## config.mk

```make
export PLATFORM = ihp-sg13g2
export DESIGN_NAME = scan_seq8
export DESIGN_NICKNAME = d
export VERILOG_FILES = /design/src/rtl/scan_seq8.sv
export SDC_FILE = /design/constraint.sdc
export NUM_CORES = 1
export LEC_CHECK = 0
export BUFFER_PORTS_ARGS = -buffer_cell sg13g2_buf_2
export CORE_AREA = 24 24 95 98
export CTS_CLUSTER_SIZE = 5
export DETAILED_ROUTE_END_ITERATION = 10
export DIE_AREA = 0 0 119 122
export SETUP_SLACK_MARGIN = 0.5
export SYNTH_ARGS = -nofsm -noshare
export SYNTH_HDL_FRONTEND = slang
export SYNTH_SLANG_ARGS = --single-unit
export TNS_END_PERCENT = 30
```

## constraint.sdc

```tcl
create_clock -name CLK -period 0.94 [get_ports CLK]
set_input_delay 0.094 -clock CLK [delete_from_list [all_inputs] [get_ports CLK]]
set_output_delay 0.094 -clock CLK [all_outputs]
set_load 0.05 [all_outputs]
```

## src/rtl/scan_seq8.sv

```systemverilog
// scan_seq8: free-running channel scanner for a 3-to-8 enabled decoder.
// Each enabled channel gets DIV clocks with EN high, preceded by BLANK
// clocks with EN low. Channels with a clear MASK bit are skipped.
// Ports:
//   CLK    - clock, rising edge
//   RST_N  - asynchronous active-low reset
//   RUN    - scan request, sampled at decision points
//   MASK   - channel enables, sampled at decision points
//   A      - registered channel address to the decoder
//   EN     - registered decoder enable
//   FRAME  - registered one-cycle pulse when the scan wraps
//   BUSY   - high whenever the sequencer is not idle
module scan_seq8 #(
  parameter int DIV   = 4,
  parameter int BLANK = 1
) (
  input  logic       CLK,
  input  logic       RST_N,
  input  logic       RUN,
  input  logic [7:0] MASK,
  output logic [2:0] A,
  output logic       EN,
  output logic       FRAME,
  output logic       BUSY
);

  localparam int CMAX = (DIV > BLANK) ? DIV : BLANK;
  localparam int CW   = (CMAX > 1) ? $clog2(CMAX) : 1;

  // Terminal counts; the counter runs 0..N-1 in each timed state.
  localparam logic [CW-1:0] DIV_LAST = CW'(DIV - 1);
  localparam logic [CW-1:0] BLK_LAST =
    (BLANK > 0) ? CW'(BLANK - 1) : '0;

  typedef enum logic [1:0] {
    S_IDLE,
    S_BLANK,
    S_ACTIVE
  } state_e;

  // With no blanking, a new dwell starts straight in ACTIVE.
  localparam state_e S_ENTRY =
    (BLANK == 0) ? S_ACTIVE : S_BLANK;

  state_e        state_q, state_d;
  logic [CW-1:0] cnt_q, cnt_d;
  logic [2:0]    a_q, a_d;
  logic          en_q, en_d;
  logic          frame_q, frame_d;

  logic [7:0]    mask_hi;
  logic          mask_any;
  logic          hi_any;
  logic [2:0]    first_ch;
  logic [2:0]    next_ch;
  logic          blk_done;
  logic          div_done;

  function automatic logic [2:0] low_bit(
    input logic [7:0] m
  );
    logic [2:0] r;
    r = '0;
    for (int i = 7; i >= 0; i--) begin
      if (m[i]) r = 3'(i);
    end
    return r;
  endfunction

  // Channel search: lowest set bit overall, and
  // lowest set bit strictly above the current address.
  always_comb begin
    mask_hi  = MASK & (8'hFE << a_q);
    mask_any = |MASK;
    hi_any   = |mask_hi;
    first_ch = low_bit(MASK);
    next_ch  = low_bit(mask_hi);
  end

  always_comb begin
    blk_done = (cnt_q == BLK_LAST);
    div_done = (cnt_q == DIV_LAST);
  end

  always_comb begin
    state_d = state_q;
    cnt_d   = cnt_q;
    a_d     = a_q;
    frame_d = 1'b0;
    unique case (state_q)
      S_IDLE: begin
        cnt_d = '0;
        if (RUN && mask_any) begin
          a_d     = first_ch;
          state_d = S_ENTRY;
        end
      end
      S_BLANK: begin
        if (blk_done) begin
          state_d = S_ACTIVE;
          cnt_d   = '0;
        end else begin
          cnt_d = cnt_q + 1'b1;
        end
      end
      S_ACTIVE: begin
        if (div_done) begin
          cnt_d = '0;
          if (!RUN || !mask_any) begin
            state_d = S_IDLE;
          end else begin
            state_d = S_ENTRY;
            if (hi_any) begin
              a_d = next_ch;
            end else begin
              a_d     = first_ch;
              frame_d = 1'b1;
            end
          end
        end else begin
          cnt_d = cnt_q + 1'b1;
        end
      end
      default: begin
        state_d = S_IDLE;
        cnt_d   = '0;
      end
    endcase
    en_d = (state_d == S_ACTIVE);
  end

  always_ff @(posedge CLK or negedge RST_N) begin
    if (!RST_N) begin
      state_q <= S_IDLE;
      cnt_q   <= '0;
      a_q     <= '0;
      en_q    <= 1'b0;
      frame_q <= 1'b0;
    end else begin
      state_q <= state_d;
      cnt_q   <= cnt_d;
      a_q     <= a_d;
      en_q    <= en_d;
      frame_q <= frame_d;
    end
  end

  assign A     = a_q;
  assign EN    = en_q;
  assign FRAME = frame_q;
  assign BUSY  = (state_q != S_IDLE);

endmodule

```

==> impl_metrics.py <==
metrics = {
    "placed_design": {
        "place.gp.congestion": 0.481,
        "dpl.hpwl_mm": 2.31,
        "port_buffers": 16,
        "dp_cells": 126,
        "pre_cts_slack_ps": -86.7,
    },
    "timing": {
        "max_freq_mhz": 967,
        "fin_skew_ps": 1.71,
        "slew-limit-headroom": 0.921,
        "worstMarginPinSlew_ps": 197,
        "layout_setup_ws_ps": -94.4,
        "fanout_violations": 0,
        "hold_viol_final": 0,
        "grt_setup_unrepaired": "yes",
        "post-route-period-util": 1.10,
        "setup_viol": 4,
        "fin_tns_setup_ps": -287,
        "min_period_ps": 1030,
        "final_max_slew_viol_count": 0,
    },
    "pwr": {
        "swShare": 0.381,
        "combPwrFrac": 0.565,
        "p_per_area_mw_per_mm2": 1310,
        "switching_power_mw": 0.867,
        "power.share.clock": 0.092,
        "max-vdd-ir-drop_mv": 3.64,
        "internal_power_mw": 1.41,
        "p_leak_nw": 204,
        "seqPwrFrac": 0.343,
    },
    "yosys": {
        "netlist_area_mm2": 0.00115,
        "synth_xor_area_frac": 0.0127,
        "synth_comb_area_leader": "compound AO/OA/AOI/OAI gates",
        "synthMuxAreaShare": 0,
        "synth-seq-cells": 8,
        "ys_seq_area_frac": 0.342,
        "synthSimpleGateAreaFrac": 0.263,
        "synth_ff_type": "dfrbpq_1",
        "synth_cell_type_count": 25,
        "avgSynthCellArea_um2": 13.8,
        "synth-compound-area-share": 0.294,
        "synth_nets": 94,
        "synth_cells": 83,
        "yosys_warnings": 1,
    },
    "critical_path": {
        "critical_path_class": "reg -> reg",
        "path_max_fanout": 7,
        "required_ps": 970,
        "crit_chain": "nand2_2 > a21oi_2 > o21ai_1 > o21ai_1 > buf_1 > a22oi_1 > o21ai_1",
        "reg2reg_depth": 7,
        "endpoint_kind": "register",
        "critPathMaxStageDelay_ps": 230,
        "startpoint_type": "register",
        "cpMaxStageDelayCell": "dfrbpq_2",
        "worst_ep_arrival_time_ps": 1070,
        "critPathMostFrequentCell": "o21ai_1",
    },
    "global_routing": {
        "antenna_found_initial": 0,
        "grt.overflow.total": 0,
        "grt_pass1_vias": 831,
        "grt_usage": 0.0295,
        "grt_pass1_wl_mm": 4.80,
        "grt_max_degree": 9,
    },
    "layout": {
        "drive_gt1_frac": 0.309,
        "fin_cells": 139,
        "area_growth_pct": 51.7,
        "diodes": 0,
        "final_nets": 151,
    },
    "detailed_routing": {
        "wirelength_mm": 3.09,
        "post_drt_wl_per_cell_um": 22.3,
        "metal2_length_mm": 1.76,
        "wl_metal3_mm": 1.30,
        "drc_errors": 0,
        "drtIter0Drc": 74,
        "drtPass1Iterations": 4,
        "vias": 805,
        "metal4_length_um": 27,
        "antenna_left": 0,
        "vias_per_cell": 5.79,
    },
    "floorplanning": {
        "dieArea_mm2": 0.0145,
        "die_w_um": 119,
        "taps": 0,
        "rows": 18,
        "core_mm2": 0.00480,
        "start_util": 0.239,
        "top_level_ports": 17,
        "die_y_um": 122,
    },
    "status": {
        "outcome": "finished, violations left",
        "violations": "setup timing",
    },
    "clock_network": {
        "htree_levels": 1,
        "numCtsBuffers": 3,
        "clkLatencyLatePin_ps": 160,
        "cts_tree": "done",
        "clkSinkCount": 8,
        "clockBufferDepth": 2,
        "clkSlewWorstSetupHoldPaths_ps": 40,
        "cts_root_buf": "buf_4",
        "cts_hold_buf": 0,
    },
    "min_path": {
        "hold_path_class": "in -> async",
    },
    "job": {
        "maxCapViolations": 0,
    },
}
-- area by class of cell --
class	count	area, um2
Multi-Input combinational cell	67	706
Timing Repair Buffer	54	550
Clock buffer	4	50.8
Fill cell	310	3060
Inverter	6	32.7
Sequential cell	8	401
-- flip-flops by register name (all words and copies together) (netlist names) --
register / cells
FRAME: 1
EN: 1
state_q: 1
cnt_q: 2
A: 3
-- synth_stat cells, types with 2 or more instances --
cell,number,area (um2)
a22oi_1,2,21.7
nor2b_1,3,27.2
a221oi_1,4,58.1
o21ai_1,14,127
nand2_1,3,21.8
a21oi_1,10,90.7
nand2b_1,5,45.4
inv_1,6,32.7
dfrbpq_1,8,392
nor2_1,8,58.1
nor4_1,4,43.5
a21o_1,2,25.4
nand2_2,2,21.8
-- final timing paths --
kind / from / to / slack [ps]
setup reg to reg: A[1]$_DFFE_PN0P_ / A[1]$_DFFE_PN0P_ / -90
hold / removal: RST_N / EN$_DFF_PN0_ / 190
setup / recovery: A[1]$_DFFE_PN0P_ / A[1]$_DFFE_PN0P_ / -90
max in group asynchronous: RST_N / A[1]$_DFFE_PN0P_ / 730
hold reg to reg: A[0]$_DFFE_PN0P_ / A[0]$_DFFE_PN0P_ / 390
min in group CLK: RUN / FRAME$_DFF_PN0_ / 290
-- power groups by stage --
stage	registers [mW]	clock network [mW]	logic (mW)
final	0.781	0.210	1.29
after global routing	0.792	0.228	1.39
after CTS	0.779	0.216	1.20
after detailed placement	0.753	0	0.958
after global placement	0.753	0	0.936
after floorplan	0.880	0	0.579
-- worst max-delay path, delay by kind of cell (launching register included) --
kind	cells	cell delay, ps
AOI/OAI and AO/OA	5	480
DFF	1	230
and+or+nand+nor	1	100
buffers and inverters	1	100
-- routing by layer --
metal | share of wire | track usage | up-vias
Metal2 | 0.57 | 0.0774 | 373
Metal1 | - | - | 420
Metal3 | 0.42 | 0.0451 | 12
Metal4 | 0.0087 | 0 | 0
Metal5 | 0 | 0 | -
-- per-stage QoR --
step | util | hold slack [ps] | instance area, um2 | power [mW]
CTS | 0.350 | 193 | 1680 | 2.20
floorplan | - | 191 | 1150 | 1.46
detailed placement | 0.303 | 355 | 1460 | 1.71
global placement | 0.303 | 351 | 1460 | 1.69
global route | 0.362 | 200 | 1740 | 2.41
finish | 0.362 | 188 | 1740 | 2.28
-- logic make-up after synthesis --
group           count (synthesis)
compound gates                 33
simple gates                   33
flops                           8
buf+inv                         8
xor+xnor                        1
-- what timing repair did --
action / in CTS / in global routing
pin swaps: 11 / 11
setup endpoints to repair: 14 / 14
setup buffers: 6 / 3
gates resized for setup: 19 / 6
-- cell usage in the layout (no fill, tap or decap), types with 3 or more instances in the layout --
cell and n:
buf_4 5, dfrbpq_2 5, inv_1 6, a221oi_1 4
o21ai_1 14, nand2b_1 3, dfrbpq_1 3, nand2_2 3
buf_1 34, buf_2 13, a21oi_2 4, buf_8 5
nor2_1 8, a21oi_1 7, nor2b_1 3
Note: power is estimated with default switching activity, not from simulation.
